[src/rtl/decode_stage.sv]
// rtl/decode_stage.sv - MIPS-subset instruction decoder feeding a DEPTH-entry output queue
// Decode is purely combinational from in_inst; the decoded record is queued with its PC.
module decode_stage #(
  parameter int DEPTH   = 4,
  parameter int EXT_OPS = 1
) (
  input  logic                    clk,
  input  logic                    rst,
  input  logic                    flush,
  input  logic                    in_valid,
  output logic                    in_ready,
  input  logic [31:0]             in_inst,
  input  logic [31:0]             in_pc,
  output logic                    out_valid,
  input  logic                    out_ready,
  output logic [31:0]             out_pc,
  output logic [2:0]              out_alu_sel,
  output logic [7:0]              out_alu_op,
  output logic [4:0]              out_rs,
  output logic [4:0]              out_rt,
  output logic [4:0]              out_wdest,
  output logic [4:0]              out_shamt,
  output logic [31:0]             out_imm,
  output logic                    out_reg_write,
  output logic                    out_is_branch,
  output logic                    out_is_load,
  output logic                    out_is_store,
  output logic                    out_illegal,
  output logic [$clog2(DEPTH):0]  count
);

  localparam int AW = $clog2(DEPTH);
  localparam int CW = AW + 1;
  localparam logic [CW-1:0] FULL_CNT = CW'(DEPTH);

  localparam logic [2:0] SEL_LOGIC = 3'd0;
  localparam logic [2:0] SEL_SHIFT = 3'd1;
  localparam logic [2:0] SEL_ARITH = 3'd2;
  localparam logic [2:0] SEL_NOP   = 3'd3;
  localparam logic [2:0] SEL_MOVE  = 3'd4;
  localparam logic [2:0] SEL_JUMP  = 3'd5;
  localparam logic [2:0] SEL_LDST  = 3'd6;

  localparam logic [7:0] OP_OR   = 8'd0;
  localparam logic [7:0] OP_AND  = 8'd1;
  localparam logic [7:0] OP_XOR  = 8'd2;
  localparam logic [7:0] OP_LUI  = 8'd4;
  localparam logic [7:0] OP_SLL  = 8'd5;
  localparam logic [7:0] OP_SRL  = 8'd6;
  localparam logic [7:0] OP_ADD  = 8'd7;
  localparam logic [7:0] OP_JAL  = 8'd8;
  localparam logic [7:0] OP_BEQ  = 8'd9;
  localparam logic [7:0] OP_LW   = 8'd10;
  localparam logic [7:0] OP_LB   = 8'd11;
  localparam logic [7:0] OP_SB   = 8'd12;
  localparam logic [7:0] OP_SW   = 8'd13;
  localparam logic [7:0] OP_SUB  = 8'd14;
  localparam logic [7:0] OP_SLT  = 8'd15;
  localparam logic [7:0] OP_BNE  = 8'd16;
  localparam logic [7:0] OP_BGTZ = 8'd17;
  localparam logic [7:0] OP_BLEZ = 8'd18;
  localparam logic [7:0] OP_J    = 8'd19;
  localparam logic [7:0] OP_JR   = 8'd20;

  localparam logic [5:0] OPC_SPECIAL = 6'b000000;
  localparam logic [5:0] OPC_J       = 6'b000010;
  localparam logic [5:0] OPC_JAL     = 6'b000011;
  localparam logic [5:0] OPC_BEQ     = 6'b000100;
  localparam logic [5:0] OPC_BNE     = 6'b000101;
  localparam logic [5:0] OPC_BLEZ    = 6'b000110;
  localparam logic [5:0] OPC_BGTZ    = 6'b000111;
  localparam logic [5:0] OPC_ADDIU   = 6'b001001;
  localparam logic [5:0] OPC_ANDI    = 6'b001100;
  localparam logic [5:0] OPC_ORI     = 6'b001101;
  localparam logic [5:0] OPC_XORI    = 6'b001110;
  localparam logic [5:0] OPC_LUI     = 6'b001111;
  localparam logic [5:0] OPC_LB      = 6'b100000;
  localparam logic [5:0] OPC_LW      = 6'b100011;
  localparam logic [5:0] OPC_SB      = 6'b101000;
  localparam logic [5:0] OPC_SW      = 6'b101011;

  localparam logic [5:0] FN_SLL  = 6'b000000;
  localparam logic [5:0] FN_SRL  = 6'b000010;
  localparam logic [5:0] FN_JR   = 6'b001000;
  localparam logic [5:0] FN_ADDU = 6'b100001;
  localparam logic [5:0] FN_SUBU = 6'b100011;
  localparam logic [5:0] FN_AND  = 6'b100100;
  localparam logic [5:0] FN_OR   = 6'b100101;
  localparam logic [5:0] FN_XOR  = 6'b100110;
  localparam logic [5:0] FN_SLT  = 6'b101010;

  typedef struct packed {
    logic [31:0] pc;
    logic [2:0]  alu_sel;
    logic [7:0]  alu_op;
    logic [4:0]  rs;
    logic [4:0]  rt;
    logic [4:0]  wdest;
    logic [4:0]  shamt;
    logic [31:0] imm;
    logic        reg_write;
    logic        is_branch;
    logic        is_load;
    logic        is_store;
    logic        illegal;
  } entry_t;

  logic [5:0] opcode;
  logic [5:0] funct;
  logic [4:0] rd;
  logic       ext_en;
  logic       writes;
  entry_t     dec;

  assign opcode = in_inst[31:26];
  assign funct  = in_inst[5:0];
  assign rd     = in_inst[15:11];
  assign ext_en = (EXT_OPS != 0);

  always_comb begin
    dec           = '0;
    writes        = 1'b0;
    dec.pc        = in_pc;
    dec.rs        = in_inst[25:21];
    dec.rt        = in_inst[20:16];
    dec.shamt     = in_inst[10:6];
    dec.imm       = {{16{in_inst[15]}}, in_inst[15:0]};
    dec.alu_sel   = SEL_NOP;
    dec.alu_op    = OP_OR;
    case (opcode)
      OPC_SPECIAL: begin
        dec.wdest = rd;
        case (funct)
          FN_SLL: begin
            dec.alu_op = OP_SLL;
            // The all-zero word is the canonical NOP, not a real shift.
            if (in_inst != 32'd0) begin
              dec.alu_sel = SEL_SHIFT;
              writes      = 1'b1;
            end
          end
          FN_SRL:  begin dec.alu_sel = SEL_SHIFT; dec.alu_op = OP_SRL; writes = 1'b1; end
          FN_JR:   begin dec.alu_sel = SEL_JUMP;  dec.alu_op = OP_JR; end
          FN_ADDU: begin dec.alu_sel = SEL_ARITH; dec.alu_op = OP_ADD; writes = 1'b1; end
          FN_AND:  begin dec.alu_sel = SEL_LOGIC; dec.alu_op = OP_AND; writes = 1'b1; end
          FN_OR:   begin dec.alu_sel = SEL_LOGIC; dec.alu_op = OP_OR;  writes = 1'b1; end
          FN_XOR:  begin dec.alu_sel = SEL_LOGIC; dec.alu_op = OP_XOR; writes = 1'b1; end
          FN_SUBU: begin
            if (ext_en) begin dec.alu_sel = SEL_ARITH; dec.alu_op = OP_SUB; writes = 1'b1; end
            else dec.illegal = 1'b1;
          end
          FN_SLT: begin
            if (ext_en) begin dec.alu_sel = SEL_ARITH; dec.alu_op = OP_SLT; writes = 1'b1; end
            else dec.illegal = 1'b1;
          end
          default: dec.illegal = 1'b1;
        endcase
      end
      OPC_J:    begin dec.alu_sel = SEL_JUMP; dec.alu_op = OP_J; end
      OPC_JAL:  begin dec.alu_sel = SEL_JUMP; dec.alu_op = OP_JAL; dec.wdest = 5'd31; writes = 1'b1; end
      OPC_BEQ:  begin dec.alu_sel = SEL_JUMP; dec.alu_op = OP_BEQ;  dec.is_branch = 1'b1; end
      OPC_BNE:  begin dec.alu_sel = SEL_JUMP; dec.alu_op = OP_BNE;  dec.is_branch = 1'b1; end
      OPC_BGTZ: begin dec.alu_sel = SEL_JUMP; dec.alu_op = OP_BGTZ; dec.is_branch = 1'b1; end
      OPC_BLEZ: begin
        if (ext_en) begin dec.alu_sel = SEL_JUMP; dec.alu_op = OP_BLEZ; dec.is_branch = 1'b1; end
        else dec.illegal = 1'b1;
      end
      OPC_ADDIU: begin dec.alu_sel = SEL_ARITH; dec.alu_op = OP_ADD; dec.wdest = dec.rt; writes = 1'b1; end
      OPC_ANDI: begin
        dec.alu_sel = SEL_LOGIC; dec.alu_op = OP_AND; dec.wdest = dec.rt; writes = 1'b1;
        dec.imm = {16'h0000, in_inst[15:0]};
      end
      OPC_ORI: begin
        dec.alu_sel = SEL_LOGIC; dec.alu_op = OP_OR; dec.wdest = dec.rt; writes = 1'b1;
        dec.imm = {16'h0000, in_inst[15:0]};
      end
      OPC_XORI: begin
        dec.alu_sel = SEL_LOGIC; dec.alu_op = OP_XOR; dec.wdest = dec.rt; writes = 1'b1;
        dec.imm = {16'h0000, in_inst[15:0]};
      end
      OPC_LUI: begin
        dec.alu_sel = SEL_MOVE; dec.alu_op = OP_LUI; dec.wdest = dec.rt; writes = 1'b1;
        dec.imm = {in_inst[15:0], 16'h0000};
      end
      OPC_LB: begin dec.alu_sel = SEL_LDST; dec.alu_op = OP_LB; dec.wdest = dec.rt; writes = 1'b1; dec.is_load = 1'b1; end
      OPC_LW: begin dec.alu_sel = SEL_LDST; dec.alu_op = OP_LW; dec.wdest = dec.rt; writes = 1'b1; dec.is_load = 1'b1; end
      OPC_SB: begin dec.alu_sel = SEL_LDST; dec.alu_op = OP_SB; dec.is_store = 1'b1; end
      OPC_SW: begin dec.alu_sel = SEL_LDST; dec.alu_op = OP_SW; dec.is_store = 1'b1; end
      default: dec.illegal = 1'b1;
    endcase
    dec.reg_write = writes && (dec.wdest != 5'd0);
  end

  entry_t        mem [DEPTH];
  entry_t        head;
  logic [AW-1:0] wr_ptr;
  logic [AW-1:0] rd_ptr;
  logic          push;
  logic          pop;

  // in_ready looks only at occupancy, so a full queue never accepts even on a popping edge.
  assign in_ready  = !rst && (count != FULL_CNT);
  assign out_valid = (count != '0);
  assign push      = in_valid && in_ready && !flush;
  assign pop       = out_valid && out_ready && !flush;

  always_ff @(posedge clk) begin
    if (push) mem[wr_ptr] <= dec;
  end

  always_ff @(posedge clk or posedge rst) begin
    if (rst) begin
      count  <= '0;
      wr_ptr <= '0;
      rd_ptr <= '0;
    end else if (flush) begin
      count  <= '0;
      wr_ptr <= '0;
      rd_ptr <= '0;
    end else begin
      if (push) wr_ptr <= wr_ptr + AW'(1);
      if (pop)  rd_ptr <= rd_ptr + AW'(1);
      case ({push, pop})
        2'b10:   count <= count + CW'(1);
        2'b01:   count <= count - CW'(1);
        default: count <= count;
      endcase
    end
  end

  assign head          = mem[rd_ptr];
  assign out_pc        = head.pc;
  assign out_alu_sel   = head.alu_sel;
  assign out_alu_op    = head.alu_op;
  assign out_rs        = head.rs;
  assign out_rt        = head.rt;
  assign out_wdest     = head.wdest;
  assign out_shamt     = head.shamt;
  assign out_imm       = head.imm;
  assign out_reg_write = head.reg_write;
  assign out_is_branch = head.is_branch;
  assign out_is_load   = head.is_load;
  assign out_is_store  = head.is_store;
  assign out_illegal   = out_valid && head.illegal;

endmodule

[config.mk]
export PLATFORM = asap7
export DESIGN_NAME = decode_stage
export DESIGN_NICKNAME = d
export VERILOG_FILES = /design/src/rtl/decode_stage.sv
export SDC_FILE = /design/constraint.sdc
export NUM_CORES = 1
export LEC_CHECK = 0
export ABC_AREA = 1
export BUFFER_PORTS_ARGS = -buffer_cell BUFx2_ASAP7_75t_R
export CORE_ASPECT_RATIO = 0.8
export CORE_UTILIZATION = 42
export CORNER = WC
export CTS_CLUSTER_SIZE = 8
export DETAILED_ROUTE_END_ITERATION = 10
export GPL_TIMING_DRIVEN = 0
export PLACE_DENSITY = 0.58
export SLEW_MARGIN = 20
export SYNTH_ARGS = -nofsm -noshare
export SYNTH_HDL_FRONTEND = slang
export SYNTH_SLANG_ARGS = --single-unit
[constraint.sdc]
# times in ps, capacitances in fF
create_clock -name clk -period 1216 [get_ports clk]
set_input_delay 60.8 -clock clk [delete_from_list [all_inputs] [get_ports clk]]
set_output_delay 60.8 -clock clk [all_outputs]
set_load 2 [all_outputs]
==> flow_metrics.tcl, run 1 <==
set metrics [dict create \
    antenna_left 0 \
    cts_tree "built" \
    max-slew-margin-rel_pct 47.2 \
    fmax_ghz 1.41 \
    post-cts-setup-buffers 0 \
    cts_root_buf "BUFx8" \
    crit_end "out_pc[30]" \
    place.port_buffers 170 \
    dr.first_iter.drc_count 294 \
    viasPerCell 7.61 \
    fin_skew_ps 15.9 \
    yosysUniqueCellTypes 30 \
    syn_area_um2 261 \
    drv_cap 0 \
    fp-row-count 82 \
    routed_wirelength_mm 6.93 \
    rsz0062_at_grt "false" \
    critPathLaunch "rd_ptr[1]" \
    syn_to_final_growth_pct 17.2 \
    design.die.area_um2 725 \
    cp-end-kind "primary output" \
    die_x_um 29.9 \
    cts_buffer_depth 3 \
    rrSetupSlack_ps 633 \
    post-route-util_pct 49.6 \
    status "complete, no violations" \
    setup_violations 0 \
    clk_pin_slew_ps 17 \
    cp.arrival_ps 646 \
    fp.dieH_um 24.3 \
    crit_path_start_kind "flip-flop" \
    peakVddDrop_uv 1700 \
    h-tree-depth 2 \
    hold_viol_final 0 \
    drive_gt1_share_pct 24.5 \
    worst_pin_slew_ps 169 \
    synth-seq-cells 395 \
    yosysSeqAreaShare_pct 44.4 \
    min_period_ps 707 \
    yosysWarnings 1 \
    powerDensity_mw_per_mm2 4890 \
    r2r_cells 10 \
    gr-total-overflow 0 \
    grt_max_degree 15 \
    diodes 0 \
    io_pins 174 \
    routabilityCongestion 0.569 \
    r2r-end "mem[3][7]" \
    drc 0 \
    clock-sinks 395 \
    min_path_type "primary input to flip-flop" \
    critPathKind "flip-flop to primary output" \
    fin_tns_setup_ps 0 \
    crit_required_ps 1155 \
    synth_cells 2044 \
    vias 19700 \
    clk_latency_ps 146 \
    start_util_pct 42.4 \
    drt-pass1-iter-count 4 \
    cp_max_fo 10 \
    total_power_mw 1.50 \
    leakage_nw 3720 \
    dp_hpwl_mm 4.81 \
    num-nets-final 2453 \
    worstReg2RegStart "count[1]" \
    synth.avg_cell_area_um2 0.128 \
    slew_violations 0 \
    fin_crit_sh_pct 58.2 \
    core_region_area_um2 616 \
    track_usage_pct 11.3 \
    grt_first_pass_wirelength_mm 10.2 \
    cts_made_buffers 55 \
    grt_pass1_vias 18100 \
    wire_per_inst_um 2.67 \
]
[kinds of logic (layout without fill, tap and decap cells)]
family,after synthesis,count (layout),share of synthesized area (%)
flops,395,395,44.4
other cells,2,10,0.0335
buf+inv,197,533,5.42
simple gates,612,612,20.9
xor+xnor,2,2,0.123
compound gates,836,836,29.1
[registers in the layout (all words and copies together), names as in the netlist]
signal and cells:
mem 388, count 3, rd_ptr 2, wr_ptr 2
[layer usage]
| layer | track usage (%) | vias to the layer above | wire length, um |
|---|---|---|---|
| M4 | 2.69 | 202 | 626 |
| M2 | 28.9 | 11000 | 3030 |
| M1 | - | 7475 | - |
| M3 | 21.4 | 1106 | 3090 |
| M7 | 0 | - | 0 |
| M5 | 2.16 | 4 | 177 |
| M6 | 0 | 0 | 6 |
[how the worst min path moves through the flow]
stage / from / to / slack [ps] / depth (start not counted)
floorplan: rst / count[0] / 45 / 1
global placement: mem[2][45] / mem[2][45] / 76 / 1
detailed placement: mem[1][43] / mem[1][43] / 77 / 1
CTS: in_pc[28] / mem[1][96] / 0.1 / 4
global route: in_pc[4] / mem[2][72] / 0.04 / 4
finish: in_inst[2] / mem[1][23] / 5 / 3
[worst max-delay path, stage by stage, from the launching register on]
cell	delay [ps]
DFFASRHQNx1	78
BUFx2	66
INVx1	73
BUFx2	73
BUFx2	65
AO21x1	42
AO21x1	35
NAND2x1	24
BUFx2	37
[final cells by class]
type	count	area [um2]
clock inverters	2	0.525
plain buffers	153	12.1
fillers	3256	310
repair buffers	275	20.0
inverters	44	2.03
flip-flops and latches	395	116
well taps	206	6.01
clock buffers	59	17.8
tie cells	10	0.437
multi-input cells	1450	131
[stage by stage]
step | cell area, um2 | setup slack [ps] | cells | hold slack [ps]
floorplan | 261 | 731 | 2052 | 44.8
global placement | 280 | 645 | 2428 | 75.8
detailed placement | 280 | 644 | 2428 | 76.7
CTS | 305 | 499 | 2589 | 0.112
global route | 306 | 478 | 2594 | 0.0375
finish | 306 | 509 | 2594 | 5.47
[Yosys cell counts]
master	n	area (um2)
AO21x1	739	64.6
OAI21x1	19	2.22
NOR2x1	373	32.6
OA21x2	7	0.714
AOI21x1	68	7.93
OAI22x1	1	0.146
NAND3x1	7	1.12
BUFx3	30	2.62
NAND2x1	131	11.5
AND2x2	73	6.39
BUFx4f	4	0.467
TIEHIx1	1	0.0437
AND3x1	14	1.22
DFFHQNx1	388	113
BUFx2	114	8.31
INVx2	7	0.408
INVx1	37	1.62
XOR2x2	1	0.160
XNOR2x2	1	0.160
TIELOx1	1	0.0437
AOI22x1	1	0.146
OR3x1	4	0.350
NAND2x2	3	0.437
AND4x1	2	0.204
NOR3x1	2	0.321
OA211x2	1	0.117
BUFx5	1	0.117
NOR2x2	3	0.437
DFFASRHQNx1	7	2.65
BUFx6f	4	0.583
[placed cells by master, fill, tap and decap left out, types with 19 or more instances in the layout]
master,instances
DFFHQNx1,388
NAND2x1,131
NOR2x1,373
BUFx3,30
AOI21x1,68
AO21x1,739
INVx1,37
OAI21x1,19
BUFx16f,51
BUFx2,391
AND2x2,73
[where the power goes]
group	switching (mW)	leakage [nW]	internal, mW
combinational	0.231	2070	0.275
sequential	0.0803	1260	0.531
clock	0.129	396	0.246
total	0.440	3720	1.05
[repair_timing]
action	4_1_cts	5_1_grt
endpoints found under the hold margin	212	5
gates resized for setup	0	0
hold buffers	100	5
Power figures use the tool's default switching activity.
==> run 2, diff against run 1 <==
- PLACE_DENSITY: 0.58 -> 0.61
- clock period: 1216 -> 600 ps (I/O delays scaled with it)
==> flow_metrics.tcl, run 2 (synthesized netlist as in run 1, its figures left out) <==
set metrics [dict create \
    fmax_ghz 1.75 \
    final_common_cell "AO21x1" \
    cts_made_buffers 55 \
    power.switching_mw 0.896 \
    seqCellArea_um2 116 \
    drive_gt1_share_pct 27.4 \
    drc 0 \
    crit_path_cell_trace "BUFx3, INVx3, BUFx4f, BUFx2, AO21x1, AO21x1, NAND2x1, BUFx2" \
    routed_wirelength_mm 6.93 \
    leakage_nw 3830 \
    crit_path_start_kind "flip-flop" \
    start_util_pct 42.4 \
    diodes 0 \
    fp-row-count 82 \
    cts_buffer_depth 3 \
    worst_path_max_delay_cell "DFFASRHQNx1" \
    fin_cells 2687 \
    clock-sinks 395 \
    min_path_type "primary input to flip-flop" \
    drv_cap 0 \
    antenna_left 0 \
    track_usage_pct 11.4 \
    cts_tree "built" \
    setup_violations 0 \
    powerDensity_mw_per_mm2 9750 \
    fin_skew_ps 16.2 \
    cp.arrival_ps 542 \
    internal-power_mw 2.14 \
    h-tree-depth 2 \
    viasPerCell 7.46 \
    core_region_area_um2 616 \
    routabilityCongestion 0.592 \
    io_pins 174 \
    cpPeakStageDelay_ps 79 \
    post-route-util_pct 50.7 \
    grt_pass1_vias 18500 \
    vias 20000 \
    dp_hpwl_mm 4.79 \
    clk_pin_slew_ps 16 \
    reg_top3 "mem x388, count x3" \
    grt_first_pass_wirelength_mm 10.3 \
    n_fill_cell 3264 \
    switching_share_pct 29.4 \
    peakVddDrop_uv 3040 \
    num-nets-final 2547 \
    top_register "mem" \
    multi_input_area_um2 131 \
    dp.cells 2428 \
    dr.first_iter.drc_count 360 \
    layout_common_cells "AO21x1 (739), BUFx2 (470), DFFHQNx1 (388)" \
    m4_length_um 722 \
    die_x_um 29.9 \
    status "complete, no violations" \
    syn_to_final_growth_pct 19.7 \
    hold_viol_final 0 \
    design.die.area_um2 725 \
    combPwrFrac_pct 34.8 \
    min_period_ps 572 \
    cts_root_buf "BUFx8" \
    drt-m2-wl_mm 2.94 \
    grt_max_degree 14 \
    wl_m3_mm 3.09 \
    fin_tns_setup_ps 0 \
    fp.dieH_um 24.3 \
    power_frac_clock_pct 24.4 \
    drt-pass1-iter-count 4 \
    slew_violations 0 \
    crit_required_ps 570 \
    worst_pin_slew_ps 167 \
    fin_crit_sh_pct 95.3 \
    clk_latency_ps 145 \
    critPathKind "flip-flop to primary output" \
    cp-end-kind "primary output" \
    gr-total-overflow 0 \
    largest_register_ffs 388 \
    wire_per_inst_um 2.58 \
    cp_max_fo 10 \
    hold_slack_ps 5.92 \
    place.port_buffers 170 \
    sequentialPowerShare_pct 40.8 \
    max-slew-margin-rel_pct 47.8 \
    rsz0062_at_grt "false" \
]
## run 2: final timing paths
kind | end | startpoint | cells after the start | slack [ps]
worst max-delay path | out_pc[25] | rd_ptr[0] | 8 | 28
worst min-delay path | mem[0][38] | in_inst[7] | 4 | 6
worst max register to register | mem[1][72] | count[1] | 10 | 29
max in group asynchronous | wr_ptr[0] | rst | 7 | 539
min in group asynchronous | count[2] | rst | 7 | 26
worst min register to register | mem[2][44] | mem[2][44] | 1 | 77
## run 2: through the flow
stage / power (mW) / area [um2] / setup WS [ps]
after CTS: 3.05 / 312 / 1.99
after global placement: 2.26 / 280 / 28.1
final: 3.04 / 312 / 28.0
after detailed placement: 2.27 / 280 / 27.9
after global routing: 3.14 / 312 / 5.77
after floorplan: 2.04 / 261 / 115
## run 2: power by group through the flow
stage | Clock (mW) | Sequential, mW | Combinational, mW
global route | 0.774 | 1.25 | 1.11
global placement | 0 | 1.25 | 1.01
finish | 0.744 | 1.24 | 1.06
CTS | 0.748 | 1.24 | 1.06
detailed placement | 0 | 1.25 | 1.02
floorplan | 0 | 1.24 | 0.801
## run 2: worst max-delay path: cells and delay by family, from the launching register on
family / cells / cell delay, ps
AO/OA/AOI/OAI: 2 / 81
buffers and inverters: 5 / 209
flip-flops: 1 / 79
AND/OR/NAND/NOR: 1 / 19
## run 2: per-layer routing
metal,part of all wire (%),GRT usage (%)
M5,2.6,2.19
M4,10,3.03
M6,0,0
M2,42,28.9
M3,45,21.4
M7,0,0
## run 2: cell type report
cell class,instances,area share (%)
timing repair buffer,370,8.64
clock inverter,1,0.0467
tie,10,0.140
tap,206,1.92
buffer,152,3.98
inverter,44,0.668
clock buffer,59,5.63
multi-input combinational,1450,41.9
sequential,395,37.1
## run 2: what timing repair did
action / in CTS / in global routing
setup endpoints to repair: 97 / 82
cloned: 0 / 0
endpoints found under the hold margin: 345 / 2
setup buffers: 0 / 0
hold buffers: 198 / 2
gates resized for setup: 13 / 13
==> run 3, diff against run 2 <==
--- a/config.mk
+++ b/config.mk
@@ -14,5 +14,6 @@
 export DETAILED_ROUTE_END_ITERATION = 10
 export GPL_TIMING_DRIVEN = 0
-export PLACE_DENSITY = 0.61
+export MAX_ROUTING_LAYER = M5
+export PLACE_DENSITY = 0.58
 export SLEW_MARGIN = 20
 export SYNTH_ARGS = -nofsm -noshare
==> constraint.sdc (replaced) <==
# times in ps, capacitances in fF
create_clock -name clk -period 574 [get_ports clk]
set_input_delay 114.8 -clock clk [delete_from_list [all_inputs] [get_ports clk]]
set_output_delay 114.8 -clock clk [all_outputs]
set_load 2 [all_outputs]
==> flow_metrics.tcl, run 3 (synthesized netlist as in run 1, its figures left out) <==
set metrics [dict create \
    setup_violations 97 \
    die_x_um 29.9 \
    design_area_um2 304 \
    r2r_cells 10 \
    rrSetupSlack_ps 25 \
    dp_hpwl_mm 4.81 \
    slew_violations 0 \
    m4_length_um 577 \
    viasPerCell 7.68 \
    cp-end-kind "primary output" \
    fp-row-count 82 \
    grt_max_degree 15 \
    worst_pin_slew_ps 171 \
    finalWorstSetupSlack_ps -40.6 \
    drt-pass1-iter-count 4 \
    cp.arrival_ps 500 \
    min_path_type "primary input to flip-flop" \
    syn_to_final_growth_pct 16.6 \
    status "finished, violations left" \
    peakVddDrop_uv 3630 \
    grt_first_pass_wirelength_mm 10.1 \
    h-tree-depth 2 \
    hold_end "mem[2][90]" \
    post-route-util_pct 49.4 \
    drv_cap 0 \
    crit_required_ps 459 \
    core_region_area_um2 616 \
    fin_crit_sh_pct 107 \
    worstReg2RegStart "count[1]" \
    r2r-end "mem[0][10]" \
    io_pins 174 \
    grt_pass1_vias 17500 \
    gr-total-overflow 0 \
    vias 19200 \
    hold_depth 2 \
    reg_top3 "mem x388, count x3" \
    clk_pin_slew_ps 16 \
    cts_root_buf "BUFx8" \
    wl_m3_mm 3.09 \
    crit_path_start_kind "flip-flop" \
    layout_common_cells "AO21x1 (739), DFFHQNx1 (388), NOR2x1 (373)" \
    fmax_ghz 1.63 \
    largest_register_ffs 388 \
    pre_cts_slack_ps -35.6 \
    routed_wirelength_mm 6.84 \
    rsz0062_at_grt "true" \
    critPathKind "flip-flop to primary output" \
    powerDensity_mw_per_mm2 10600 \
    fp.dieH_um 24.3 \
    dp.cells 2428 \
    drive_gt1_share_pct 21.7 \
    cts_made_buffers 55 \
    hold_viol_final 0 \
    hp-start "in_pc[22]" \
    hold_slack_ps 9.66 \
    crit_family "buffers and inverters" \
    wire_per_inst_um 2.73 \
    fin_cells 2505 \
    max-slew-margin-rel_pct 46.4 \
    antenna_left 0 \
    cp_num_buf_inv 5 \
    total_power_mw 3.21 \
    clk_latency_ps 146 \
    track_usage_pct 14.5 \
    num-nets-final 2364 \
    leakage_nw 3850 \
    place.port_buffers 170 \
    crit_path_cell_trace "BUFx6f, INVx8, BUFx12f, BUFx12f, AO21x1, AO21x1, NAND2x1, BUFx3" \
    violations "negative setup slack" \
    drc 0 \
    diodes 0 \
    top_register "mem" \
    min_period_ps 615 \
    fin_skew_ps 16.3 \
    design.die.area_um2 725 \
    cts_tree "built" \
    worst_path_max_delay_cell "DFFASRHQNx1" \
    n_fill_cell 3241 \
    placed_cell_area_um2 280 \
    cp_max_fo 10 \
    cts_buffer_depth 3 \
    cpPeakStageDelay_ps 85 \
    clock-sinks 395 \
    dr.first_iter.drc_count 271 \
    drt-m2-wl_mm 3.01 \
    start_util_pct 42.4 \
    fin_tns_setup_ps -2683 \
    routabilityCongestion 0.625 \
    final_common_cell "AO21x1" \
]
==> run 3: worst max path at each step <==
stage | start | end | slack (ps) | cells past startpoint
floorplan | count[1] | mem[1][67] | 89 | 11
global placement | rd_ptr[1] | out_pc[1] | -39 | 8
detailed placement | rd_ptr[1] | out_pc[1] | -36 | 8
CTS | rd_ptr[0] | out_alu_op[3] | -45 | 8
global route | rd_ptr[0] | out_pc[30] | -64 | 7
finish | rd_ptr[0] | out_wdest[3] | -41 | 8
==> run 3: cell type report <==
type	instances	area (um2)	share of cell area, %
buffer	153	16.0	5.26
timing repair buffer	186	14.6	4.79
tie	10	0.437	0.144
clock inverter	2	0.525	0.173
clock buffer	59	17.8	5.86
tap	206	6.01	1.97
sequential	395	116	38.1
inverter	44	2.20	0.724
multi-input combinational	1450	131	43.0
==> run 3: worst reg2reg max path: stages (launching register included) <==
cell	delay, ps
DFFASRHQNx1	110
NAND2x2	43
OA21x2	43
BUFx4f	27
NAND2x2	18
NOR2x2	28
AND3x1	43
BUFx5	49
BUFx6f	51
BUFx2	63
AO21x1	41
==> run 3: repair_timing <==
item,in CTS,in global routing
gates resized for setup,156,34
setup endpoints to repair,224,208
hold buffers,2,0
setup buffers,7,6
gates cloned,1,0
pin swaps,6,2
hold endpoints to repair,7,0
==> run 3: metal layers <==
layer	vias up	part of all wire (%)	track usage, %
M4	190	8.4	2.51
M3	1061	45	21.2
M7	-	0	-
M1	7297	-	-
M2	10700	44	28.6
M5	0	2.5	2.14
M6	0	0	-
==> run 3: report_power, final <==
group,internal [mW],leakage (nW),switching (mW),total [mW]
logic,0.623,2200,0.495,1.12
registers,1.13,1260,0.170,1.30
clock network,0.521,396,0.273,0.794
total,2.27,3850,0.938,3.21
